`src/rtl/burst_data.sv`:
```
// rtl/burst_data.sv - CAS-to-data-bus burst scheduler with latency countdown FIFO
module burst_data #(
    parameter int DATA_W = 16,
    parameter int DEPTH  = 4
) (
    input  logic              clock_t,
    input  logic              reset_n,
    input  logic              cas_rdy,
    input  logic [1:0]        cas_rw,
    input  logic [4:0]        CL,
    input  logic [4:0]        CWL,
    input  logic [4:0]        BL,
    input  logic [DATA_W-1:0] dq_in,
    input  logic [DATA_W-1:0] wr_data,
    output logic [DATA_W-1:0] dq_out,
    output logic              dq_oe,
    output logic              wr_ack,
    output logic [DATA_W-1:0] rd_data,
    output logic              rd_valid,
    output logic              rw_done,
    output logic              busy,
    output logic              cmd_ovf,
    output logic              bus_err
);

    localparam int CW = $clog2(DEPTH + 1);

    typedef enum logic [1:0] {
        DATA_IDLE,
        DATA_WAIT,
        DATA_XFER
    } state_t;

    state_t state, state_nxt;

    // Entry 0 is the head; slot DEPTH is a permanently empty spare so the
    // shift-down on retire never reads past the array.
    logic [4:0] e_cnt  [0:DEPTH];
    logic [4:0] e_half [0:DEPTH];
    logic       e_wr   [0:DEPTH];

    logic [CW-1:0] count;
    logic [CW-1:0] wr_idx;
    logic [4:0]    beat;
    logic [4:0]    lat;
    logic          legal;
    logic          accept;
    logic          xfer_last;
    logic          final_idle;
    logic          rd_pend;

    function automatic logic [4:0] sat_dec(input logic [4:0] v);
        return (v == 5'd0) ? 5'd0 : v - 5'd1;
    endfunction

    assign legal     = (cas_rw == 2'b01) || (cas_rw == 2'b10);
    assign xfer_last = (state == DATA_XFER) && (beat == e_half[0] - 5'd1);
    assign accept    = cas_rdy && legal && ((count != CW'(DEPTH)) || xfer_last);
    assign lat       = (cas_rw == 2'b01) ? CL : CWL;
    assign wr_idx    = xfer_last ? count - CW'(1) : count;
    // Last beat of the last queued burst with nothing arriving behind it.
    assign final_idle = xfer_last && (count == CW'(1)) && !accept;

    assign dq_oe  = (state == DATA_XFER) && e_wr[0];
    assign wr_ack = dq_oe;
    assign dq_out = dq_oe ? wr_data : '0;
    assign busy   = (state != DATA_IDLE) || (count != '0);

    // State register.
    always_ff @(posedge clock_t or negedge reset_n) begin
        if (!reset_n) begin
            state <= DATA_IDLE;
        end else begin
            state <= state_nxt;
        end
    end

    // Next-state: countdown values of 1 mean the first beat is on the next cycle.
    always_comb begin
        state_nxt = state;
        case (state)
            DATA_IDLE: begin
                if (accept) begin
                    state_nxt = DATA_WAIT;
                end
            end
            DATA_WAIT: begin
                if (e_cnt[0] <= 5'd1) begin
                    state_nxt = DATA_XFER;
                end
            end
            DATA_XFER: begin
                if (xfer_last) begin
                    if ((count > CW'(1)) && (e_cnt[1] <= 5'd1)) begin
                        state_nxt = DATA_XFER;
                    end else if ((count > CW'(1)) || accept) begin
                        state_nxt = DATA_WAIT;
                    end else begin
                        state_nxt = DATA_IDLE;
                    end
                end
            end
            default: state_nxt = DATA_IDLE;
        endcase
    end

    // Beat counter within the current burst; restarts on every burst entry.
    always_ff @(posedge clock_t or negedge reset_n) begin
        if (!reset_n) begin
            beat <= '0;
        end else if ((state == DATA_XFER) && !xfer_last) begin
            beat <= beat + 5'd1;
        end else begin
            beat <= '0;
        end
    end

    // Command FIFO: age every countdown, shift on retire, append on accept.
    // The accept cycle itself counts, so the stored countdown is latency-1.
    always_ff @(posedge clock_t or negedge reset_n) begin
        if (!reset_n) begin
            for (int i = 0; i <= DEPTH; i++) begin
                e_cnt[i]  <= '0;
                e_half[i] <= '0;
                e_wr[i]   <= 1'b0;
            end
            count <= '0;
        end else begin
            for (int i = 0; i < DEPTH; i++) begin
                if (xfer_last) begin
                    e_cnt[i]  <= sat_dec(e_cnt[i+1]);
                    e_half[i] <= e_half[i+1];
                    e_wr[i]   <= e_wr[i+1];
                end else begin
                    e_cnt[i] <= sat_dec(e_cnt[i]);
                end
            end
            if (accept) begin
                e_cnt[wr_idx]  <= lat - 5'd1;
                e_half[wr_idx] <= BL >> 1;
                e_wr[wr_idx]   <= (cas_rw == 2'b10);
            end
            count <= count + CW'(accept) - CW'(xfer_last);
        end
    end

    // Read capture, completion pulse and sticky error flags. Read completion
    // waits one extra cycle so it follows the last registered rd_valid.
    always_ff @(posedge clock_t or negedge reset_n) begin
        if (!reset_n) begin
            rd_data  <= '0;
            rd_valid <= 1'b0;
            rd_pend  <= 1'b0;
            rw_done  <= 1'b0;
            cmd_ovf  <= 1'b0;
            bus_err  <= 1'b0;
        end else begin
            rd_valid <= (state == DATA_XFER) && !e_wr[0];
            if ((state == DATA_XFER) && !e_wr[0]) begin
                rd_data <= dq_in;
            end
            rd_pend <= final_idle && !e_wr[0];
            rw_done <= (final_idle && e_wr[0]) || rd_pend;
            if (cas_rdy && legal && !accept) begin
                cmd_ovf <= 1'b1;
            end
            if ((state == DATA_XFER) && (count > CW'(1)) && (e_cnt[1] == 5'd0)) begin
                bus_err <= 1'b1;
            end
        end
    end

endmodule

```
`config.mk`:
```
export PLATFORM = asap7
export DESIGN_NAME = burst_data
export DESIGN_NICKNAME = d
export VERILOG_FILES = /design/src/rtl/burst_data.sv
export SDC_FILE = /design/constraint.sdc
export NUM_CORES = 1
export LEC_CHECK = 0
export BUFFER_PORTS_ARGS = -buffer_cell BUFx2_ASAP7_75t_R
export CAP_MARGIN = 5
export CORE_MARGIN = 2
export CORE_UTILIZATION = 31
export CORNER = TC
export CTS_CLUSTER_SIZE = 25
export DETAILED_ROUTE_END_ITERATION = 8
export MAX_ROUTING_LAYER = M5
export PLACE_DENSITY = 0.54
export SKIP_CTS_REPAIR_TIMING = 1
export SLEW_MARGIN = 20
export SYNTH_ARGS = -nofsm -noshare
export SYNTH_HDL_FRONTEND = slang
export SYNTH_SLANG_ARGS = --single-unit
```
`constraint.sdc`:
```
# times in ps, capacitances in fF
create_clock -name clock_t -period 1080 [get_ports clock_t]
set_input_delay 108 -clock clock_t [delete_from_list [all_inputs] [get_ports clock_t]]
set_output_delay 108 -clock clock_t [all_outputs]
set_load 2 [all_outputs]
```
==> results of run 1 <==
-- cell type report --
class                           instances  area share
Tap cell                              114      0.0370
Sequential cell                        86       0.363
Clock buffer                           11      0.0133
Multi-Input combinational cell        377       0.434
Clock inverter                          5     0.00779
Inverter                               60      0.0292
Timing Repair Buffer                   91      0.0742
Tie cell                               86      0.0419
-- critical path, cell delays in order, from the launching register on --
cell and delay [ps]:
DFFASRHQNx1 86, XOR2x2 49, XNOR2x1 26, NOR3x1 49, NAND2x1 37, BUFx3 75, NAND2x1 19, OA211x2 44
AO21x1 24
-- kinds of logic after synthesis --
logic type                 share of synthesized area
adders and majority gates                    0.00265
xor gates and xnor gates                      0.0421
other                                       0.000568
and+or+nand+nor                                0.229
DFF                                            0.424
buffers and inverters                         0.0693
AOI/OAI and AO/OA                              0.232
-- registers in the layout (all words and copies together), names as in the netlist --
signal and count:
e_half 25, bus_err 1, state 2, cmd_ovf 1, count 3, rw_done 1
rd_valid 1, e_wr 5, e_cnt 25, rd_data 16, rd_pend 1, beat 5
-- metal layers --
layer	part of all wire	global-route usage	wire length, um
M2	0.42	0.125	705
M3	0.45	0.0928	743
M4	0.082	0.0157	136
M5	0.045	0.0189	74
M6	0	-	0
M7	0	-	0
-- power breakdown --
part | total (mW) | leakage [nW] | internal (mW) | switching [mW]
combinational | 0.326 | 43.6 | 0.166 | 0.160
clock | 0.0586 | 2.05 | 0.0226 | 0.0360
sequential | 0.183 | 15.0 | 0.147 | 0.0365
-- Yosys cell counts --
library cell,n
BUFx6f,8
NOR3x1,1
OR2x2,8
AO32x1,1
OAI21x1,9
INVx1,60
AND3x1,30
AO21x1,73
AND2x4,3
AND4x2,1
BUFx2,14
FAx1,1
AOI211x1,20
AO21x2,13
XOR2x2,8
OA211x2,21
AOI21x1,11
NAND2x1,35
NAND3x1,3
AO221x1,3
XNOR2x2,10
TIEHIx1,1
OR4x1,4
OR3x1,17
AND4x1,13
OA21x2,13
DFFASRHQNx1,86
XNOR2x1,2
NOR2x1,22
AND2x2,54
BUFx3,6
AND3x4,1
-- path summary, 6_finish.rpt --
kind	from	endpoint	slack, ps	depth (start not counted)
worst max-delay path	beat[2]	e_half[6]	641	8
max in group asynchronous	reset_n	e_cnt[24]	882	2
min in group clock_t	rd_pend	rw_done	46	1
worst min register to register	rd_pend	rw_done	46	1
worst min-delay path	reset_n	rd_data[0]	42	1
worst max register to register	beat[2]	e_half[6]	641	8
==> impl_metrics.py, run 1 <==
metrics = {
    "die": {
        "rows": 57,
        "io_pins": 91,
        "start_util": 0.319,
        "die_w_um": 19.8,
        "fp.dieH_um": 19.8,
        "dieArea_um2": 390,
        "core_area_um2": 241,
    },
    "grt": {
        "grt_max_degree": 70,
        "grt_pass1_vias": 5009,
        "grt_use_total": 0.0668,
        "grt_pass1_wl_um": 2610,
        "grt_overflow": 0,
    },
    "pwr": {
        "powerDensity_mw_per_mm2": 6320,
        "ir_worst_vdd_v": 0.00151,
        "p_leak_nw": 60.7,
        "finalPower_mw": 0.568,
    },
    "sta": {
        "setup_viol": 0,
        "worst_pin_slew_ps": 232,
        "fin_skew_ps": 5.22,
        "min_period_ps": 439,
        "slew_viol_final": 0,
        "slew_headroom": 0.277,
        "fin_setup_tns_ps": 0,
        "holdWs_ps": 41.7,
        "rsz0062_at_grt": "no",
        "hold_violations": 0,
        "fmax_mhz": 2280,
        "worst_slack_ps": 641,
        "period_share": 0.406,
    },
    "placement": {
        "place_area_um2": 87.9,
        "gp_congestion": 0.602,
        "place_ws_ps": 653,
        "portBuffers": 89,
        "dp_hpwl_um": 1220,
        "dp_cells": 814,
    },
    "cts": {
        "cts_tree": "done",
        "cts-root-buf": "BUFx4",
        "clkTransAtPathRegs_ps": 31,
        "clk_latency_ps": 67,
        "clock-sinks": 86,
        "cts_made_buffers": 9,
        "h-tree-depth": 3,
        "clk_path_buf_depth": 2,
    },
    "finish": {
        "stdcell_area_um2": 89.8,
        "finalCoreUtilization": 0.373,
        "multi_input_area_um2": 39.0,
        "mostFrequentLayoutCells": "BUFx2, DFFASRHQNx1, TIEHIx1",
        "drive_gt1_frac": 0.334,
        "nets": 764,
        "final_common_cell": "BUFx2",
        "fin_cells": 830,
        "insertedDiodeCount": 0,
        "area_growth_pct": 16.7,
        "n_fill_cell": 1178,
        "regArea_um2": 32.6,
    },
    "routing": {
        "ant_nets": 0,
        "vias_per_cell": 6.56,
        "drtIter0Drc": 92,
        "firstDrtPassIters": 4,
        "via_count": 5441,
        "wl_per_cell_um": 2.00,
        "drc": 0,
        "finalWirelength_um": 1660,
    },
    "logic_synthesis": {
        "syn_avg_cell_area_um2": 0.139,
        "yosysSeqAreaShare": 0.424,
        "synth_top_area_share": 0.424,
        "synthTopCellsByArea": "DFFASRHQNx1, AO21x1, AND2x2",
        "ys_types": 32,
        "ys_seq_elements": 86,
        "yosysTopAreaCell": "DFFASRHQNx1",
        "yosys_warnings": 1,
        "syn_area_um2": 77.0,
        "synth_cells": 552,
    },
    "setup_path": {
        "cp.arrival_ps": 502,
        "cp-end-kind": "flip-flop",
        "worstPathRequired_ps": 1143,
        "path_class": "reg -> reg",
        "cp-start-kind": "flip-flop",
        "critical_path.max_fanout": 57,
    },
    "outcome": {
        "run_status": "completed",
    },
    "worst_hold_path": {
        "min_path_type": "in -> async",
    },
    "flow_run": {
        "maxCapViolCount": 0,
    },
}
Power figures use the tool's default switching activity.
==> run 2, diff against run 1 <==
- ABC_AREA: not set -> 1
- PLACE_DENSITY: 0.54 -> 0.55
- clock period: 1080 -> 354 ps (I/O delays scaled with it)
==> run 2 against run 1 <==
  * The flow now finishes with violations (negative setup slack)
  * Synthesized cell count grew 23%
  * Fmax is 15% higher
  * Non-clock buffer count increased by 151
  * Largest power group unchanged
  * Sequential cell count unchanged
  * Cell count up 34%
  * Global-route usage is 0.14 points higher
  * Worst hold slack got worse by 35 ps
  * Core utilization increased by 6.0 points
  * Combinational power grew to 3.7 times the previous value
  * Power rose to 3.4 times the previous value
  * Clock power rose to 3.1 times the previous value
  * Sequential power increased to 2.9 times the previous value
==> impl_metrics.py, run 2 <==
metrics = {
    "routing": {
        "finalWirelength_um": 1920,
        "drtIter0Drc": 105,
        "drc": 0,
        "ant_nets": 0,
        "via_count": 6506,
        "vias_per_cell": 5.83,
        "wl_per_cell_um": 1.72,
        "firstDrtPassIters": 3,
    },
    "sta": {
        "period_share": 1.08,
        "worst_pin_slew_ps": 140,
        "fmax_mhz": 2620,
        "slew_viol_final": 0,
        "fin_skew_ps": 4.85,
        "worst_slack_ps": -28.2,
        "fin_setup_tns_ps": -1124,
        "min_period_ps": 382,
        "slew_headroom": 0.561,
        "hold_violations": 0,
        "rsz0062_at_grt": "yes",
        "setup_viol": 57,
    },
    "setup_path": {
        "r2r-start": "e_half[22]",
        "startpoint": "e_half[22]",
        "cp.arrival_ps": 432,
        "path_class": "reg -> reg",
        "worstPathRequired_ps": 404,
        "cp-start-kind": "flip-flop",
        "cp-end-kind": "flip-flop",
        "critical_path.max_fanout": 4,
        "rrSetupSlack_ps": -28,
    },
    "grt": {
        "grt_use_total": 0.0681,
        "grt_pass1_vias": 5825,
        "grt_max_degree": 58,
        "grt_pass1_wl_um": 2980,
        "grt_overflow": 0,
    },
    "placement": {
        "place_ws_ps": -37.0,
        "dp_hpwl_um": 1450,
        "portBuffers": 89,
        "gp_congestion": 0.600,
    },
    "pwr": {
        "powerDensity_mw_per_mm2": 16200,
        "share_clk_of_total_power": 0.094,
        "p_seq_frac": 0.276,
        "p_leak_nw": 101,
        "intPower_mw": 1.08,
        "ir_worst_vdd_v": 0.00354,
        "comb_power_share": 0.630,
        "p_sw_mw": 0.854,
        "swShare": 0.442,
        "finalPower_mw": 1.93,
    },
    "finish": {
        "regArea_um2": 32.6,
        "drive_gt1_frac": 0.379,
        "final_common_cell": "BUFx2",
        "insertedDiodeCount": 0,
        "area_growth_pct": 36.0,
        "multi_input_area_um2": 50.8,
        "nets": 1041,
        "n_fill_cell": 1453,
        "mostFrequentLayoutCells": "BUFx2, INVx1, NAND2x1",
        "reg_top3": "e_cnt (25), e_half (25), rd_data (16)",
        "finalCoreUtilization": 0.433,
    },
    "cts": {
        "cts_made_buffers": 9,
        "clock-sinks": 86,
        "cts-root-buf": "BUFx4",
        "cts_tree": "done",
        "clk_path_buf_depth": 2,
        "h-tree-depth": 3,
        "clk_latency_ps": 67,
        "clkTransAtPathRegs_ps": 29,
    },
    "outcome": {
        "violations": "negative setup slack",
        "run_status": "finished, violations left",
    },
    "logic_synthesis": {
        "yosysSeqAreaShare": 0.372,
        "synth_common_cells": "NAND2x1, INVx1, DFFASRHQNx1",
        "synthTopCellsByArea": "DFFASRHQNx1, NAND2x1, OAI21x1",
        "synth_cells": 677,
        "ys_types": 32,
        "async_flop_share": 1.00,
        "syn_avg_cell_area_um2": 0.130,
        "ys_seq_elements": 86,
        "yosys_warnings": 1,
        "syn_area_um2": 87.7,
        "yosysTopAreaCell": "DFFASRHQNx1",
        "ys.flop_type": "DFFASRHQNx1",
        "yosysMostFrequentCell": "NAND2x1",
        "synth_top_area_share": 0.372,
    },
    "die": {
        "start_util": 0.318,
        "core_area_um2": 276,
        "dieArea_um2": 434,
        "rows": 61,
        "io_pins": 91,
        "die_w_um": 20.8,
        "fp.dieH_um": 20.8,
    },
    "flow_run": {
        "maxCapViolCount": 0,
    },
    "worst_hold_path": {
        "min_path_type": "in -> reg",
        "hold_start": "BL[4]",
    },
}
==> run 2: cell count changes in the layout (fill, tap and decap cells not counted), sizes merged, moves of 32 or more <==
cell	before	now
AND2	57	17
AO21	86	54
BUF	102	252
INV	64	99
NAND2	35	123
NOR2	22	74
OAI21	9	57
==> run 2: metrics by stage <==
step,cells,area [um2],hold slack (ps)
5_1_grt,1115,119,1.33
6_report,1115,119,6.43
3_5_place_dp,1020,108,52.1
2_1_floorplan,762,93.8,14.2
3_3_place_gp,1020,108,52.2
4_1_cts,1036,110,-26.2
==> run 2: layout make-up <==
cell class,count,area share
multi-input combinational,468,0.426
tie,86,0.0315
tap,122,0.0298
inverter,95,0.0358
clock inverter,6,0.00868
clock buffer,10,0.00941
sequential,86,0.273
timing repair buffer,242,0.186
==> run 2: cell families after synthesis <==
logic type,share of synthesized area
compound gates,0.191
xor+xnor,0.0351
fa+ha+maj,0.00233
buf+inv,0.0778
flops,0.372
other cells,0.000499
simple gates,0.321
==> run 2: final timing paths <==
path,endpoint,depth (start not counted)
worst max-delay path,count[2],14
worst min-delay path,e_half[13],4
worst max register to register,count[2],14
worst min register to register,e_half[4],1
max in group asynchronous,e_half[10],4
min in group asynchronous,e_cnt[6],4
==> run 2: power groups by stage <==
stage               sequential, mW  clock [mW]  combinational, mW
global route                 0.542       0.196               1.29
floorplan                    0.534           0              0.929
global placement             0.539           0               1.15
finish                       0.533       0.181               1.22
detailed placement           0.541           0               1.15
CTS                          0.531       0.187               1.15
==> run 2: layer usage <==
layer,wire length (um),global-route usage,share of wire
M7,0,-,0
M6,0,-,0
M5,26,0.00925,0.014
M4,150,0.0201,0.078
M3,857,0.0920,0.45
M2,883,0.135,0.46
==> run 2: critical path, stage by stage (launching register included) <==
cell and delay (ps):
DFFASRHQNx1 84, AOI21x1 37, INVx3 16, NAND3x2 18, NAND2x2 13, NAND2x2 16
BUFx6f 22, BUFx6f 17, NOR2x2 11, NAND2x2 16, INVx4 14, OAI21x1 17
AND2x2 26, FAx1 21, XNOR2x2 33
==> run 3, diff against run 2 <==
- ABC_AREA: 1 -> not set
- PLACE_DENSITY: 0.55 -> 0.54
- clock period: 354 -> 430 ps (I/O delays scaled with it)
==> run 3 against run 2 <==
  * Register-to-register slack improved by 39 ps
  * Die area fell by 10%
  * Sequential power fell by 14%
  * Design area fell by 24%
  * First-iteration DRC count fell by 38%
  * Critical path type unchanged
  * The flow now finishes without violations
  * Worst setup slack improved by 39 ps
  * Sequential cell count did not move
==> impl_metrics.py, run 3 (synthesized netlist as in run 1, its figures left out) <==
metrics = {
    "outcome": {
        "run_status": "completed",
    },
    "finish": {
        "area_growth_pct": 17.8,
        "drive_gt1_frac": 0.341,
        "final_common_cell": "BUFx2",
        "reg_top3": "e_cnt (25), e_half (25), rd_data (16)",
        "n_fill_cell": 1183,
        "fin_cells": 838,
        "regArea_um2": 32.6,
        "stdcell_area_um2": 90.6,
        "mostFrequentLayoutCells": "BUFx2, DFFASRHQNx1, TIEHIx1",
        "nets": 772,
        "multi_input_area_um2": 39.0,
        "finalCoreUtilization": 0.376,
        "insertedDiodeCount": 0,
    },
    "die": {
        "die_w_um": 19.8,
        "io_pins": 91,
        "core_area_um2": 241,
        "rows": 57,
        "dieArea_um2": 390,
        "fp.dieH_um": 19.8,
        "start_util": 0.319,
    },
    "routing": {
        "wl_m2_um": 674,
        "finalWirelength_um": 1660,
        "dr_wl_m4_um": 143,
        "firstDrtPassIters": 4,
        "via_count": 5467,
        "wl_m3_um": 780,
        "vias_per_cell": 6.52,
        "drc": 0,
        "drtIter0Drc": 65,
        "ant_nets": 0,
        "wl_per_cell_um": 1.98,
    },
    "sta": {
        "fmax_mhz": 2380,
        "period_share": 0.976,
        "slew_headroom": 0.342,
        "holdWs_ps": 1.70,
        "fin_setup_tns_ps": 0,
        "rsz0062_at_grt": "no",
        "worst_slack_ps": 10.3,
        "fin_skew_ps": 4.63,
        "slew_viol_final": 0,
        "hold_violations": 0,
        "min_period_ps": 420,
        "setup_viol": 0,
        "worst_pin_slew_ps": 211,
    },
    "placement": {
        "portBuffers": 89,
        "place_area_um2": 88.2,
        "dp_cells": 816,
        "gp_congestion": 0.601,
        "place_ws_ps": 54.9,
        "dp_hpwl_um": 1230,
    },
    "grt": {
        "grt_use_total": 0.0670,
        "grt_max_degree": 87,
        "grt_pass1_wl_um": 2630,
        "grt_overflow": 0,
        "grt_pass1_vias": 5219,
    },
    "setup_path": {
        "worstPathRequired_ps": 479,
        "rrSetupSlack_ps": 10,
        "cp.arrival_ps": 469,
        "cp_slowest_cell": "DFFASRHQNx1",
        "critical_path.max_fanout": 57,
        "cpPeakStageDelay_ps": 87,
        "path_class": "reg -> reg",
        "path_buf_inv": 1,
        "cp-start-kind": "flip-flop",
        "cp-end-kind": "flip-flop",
        "cp_cell_sequence": "AND4x1 > XNOR2x2 > AND3x4 > NAND2x1 > BUFx6f > OA211x2 > AO21x1 > AOI21x1",
        "critPathTopFamily": "compound AO/OA/AOI/OAI gates",
    },
    "pwr": {
        "p_leak_nw": 62.0,
        "powerDensity_mw_per_mm2": 16000,
        "ir_worst_vdd_v": 0.00423,
        "finalPower_mw": 1.45,
    },
    "cts": {
        "cts_made_buffers": 9,
        "cts_tree": "done",
        "h-tree-depth": 3,
        "clk_latency_ps": 66,
        "clock-sinks": 86,
        "cts-root-buf": "BUFx4",
        "clkTransAtPathRegs_ps": 28,
        "clk_path_buf_depth": 2,
    },
    "flow_run": {
        "maxCapViolCount": 0,
    },
    "worst_hold_path": {
        "min_path_type": "in -> async",
    },
}
[run 3: cell types whose count changed in the layout (fill, tap and decap cells not counted), moves of 18 or more]
cell / delta
BUFx2: -32
AND2x2: +39
AOI211x1: +20
OA211x2: +21
OAI21x1: -48
BUFx3: -81
INVx1: -30
NAND2x2: -33
BUFx6f: -18
AO21x1: +19
NAND2x1: -55
NOR2x1: -44
[run 3: where the power goes]
group          leakage (nW)  switching, mW  total, mW  internal [mW]
Combinational          44.6          0.402      0.826          0.424
Clock                  2.46         0.0847      0.159         0.0747
Sequential             15.0         0.0919      0.461          0.369
[run 3: layout make-up]
| cell class | instances | area share |
|---|---|---|
| multi-input cells | 377 | 0.430 |
| clock buffers | 13 | 0.0182 |
| tie cells | 86 | 0.0415 |
| repair buffers | 99 | 0.0816 |
| flip-flops and latches | 86 | 0.360 |
| inverters | 60 | 0.0290 |
| clock inverters | 3 | 0.00322 |
| well taps | 114 | 0.0367 |
[run 3: worst paths after layout]
kind,startpoint,to,cells past startpoint
min reg2reg,rd_pend,rw_done,1
max,e_half[21],e_cnt[23],8
max in group asynchronous,reset_n,e_cnt[2],3
min,reset_n,rd_data[0],3
min in group clock_t,dq_in[0],rd_data[0],3
max reg2reg,e_half[21],e_cnt[23],8
[run 3: worst register-to-register path, stage by stage, from the launching register on]
cell,delay [ps]
DFFASRHQNx1,87
AND4x1,43
XNOR2x2,31
AND3x4,39
NAND2x1,19
BUFx6f,28
OA211x2,120
AO21x1,25
AOI21x1,12
[run 3: layer usage]
layer,vias to the layer above,global-route usage,share of wire
M4,45,0.0215,0.086
M7,-,-,0
M3,246,0.101,0.47
M5,0,0.0142,0.039
M2,3062,0.115,0.41
M6,0,-,0
M1,2114,-,-
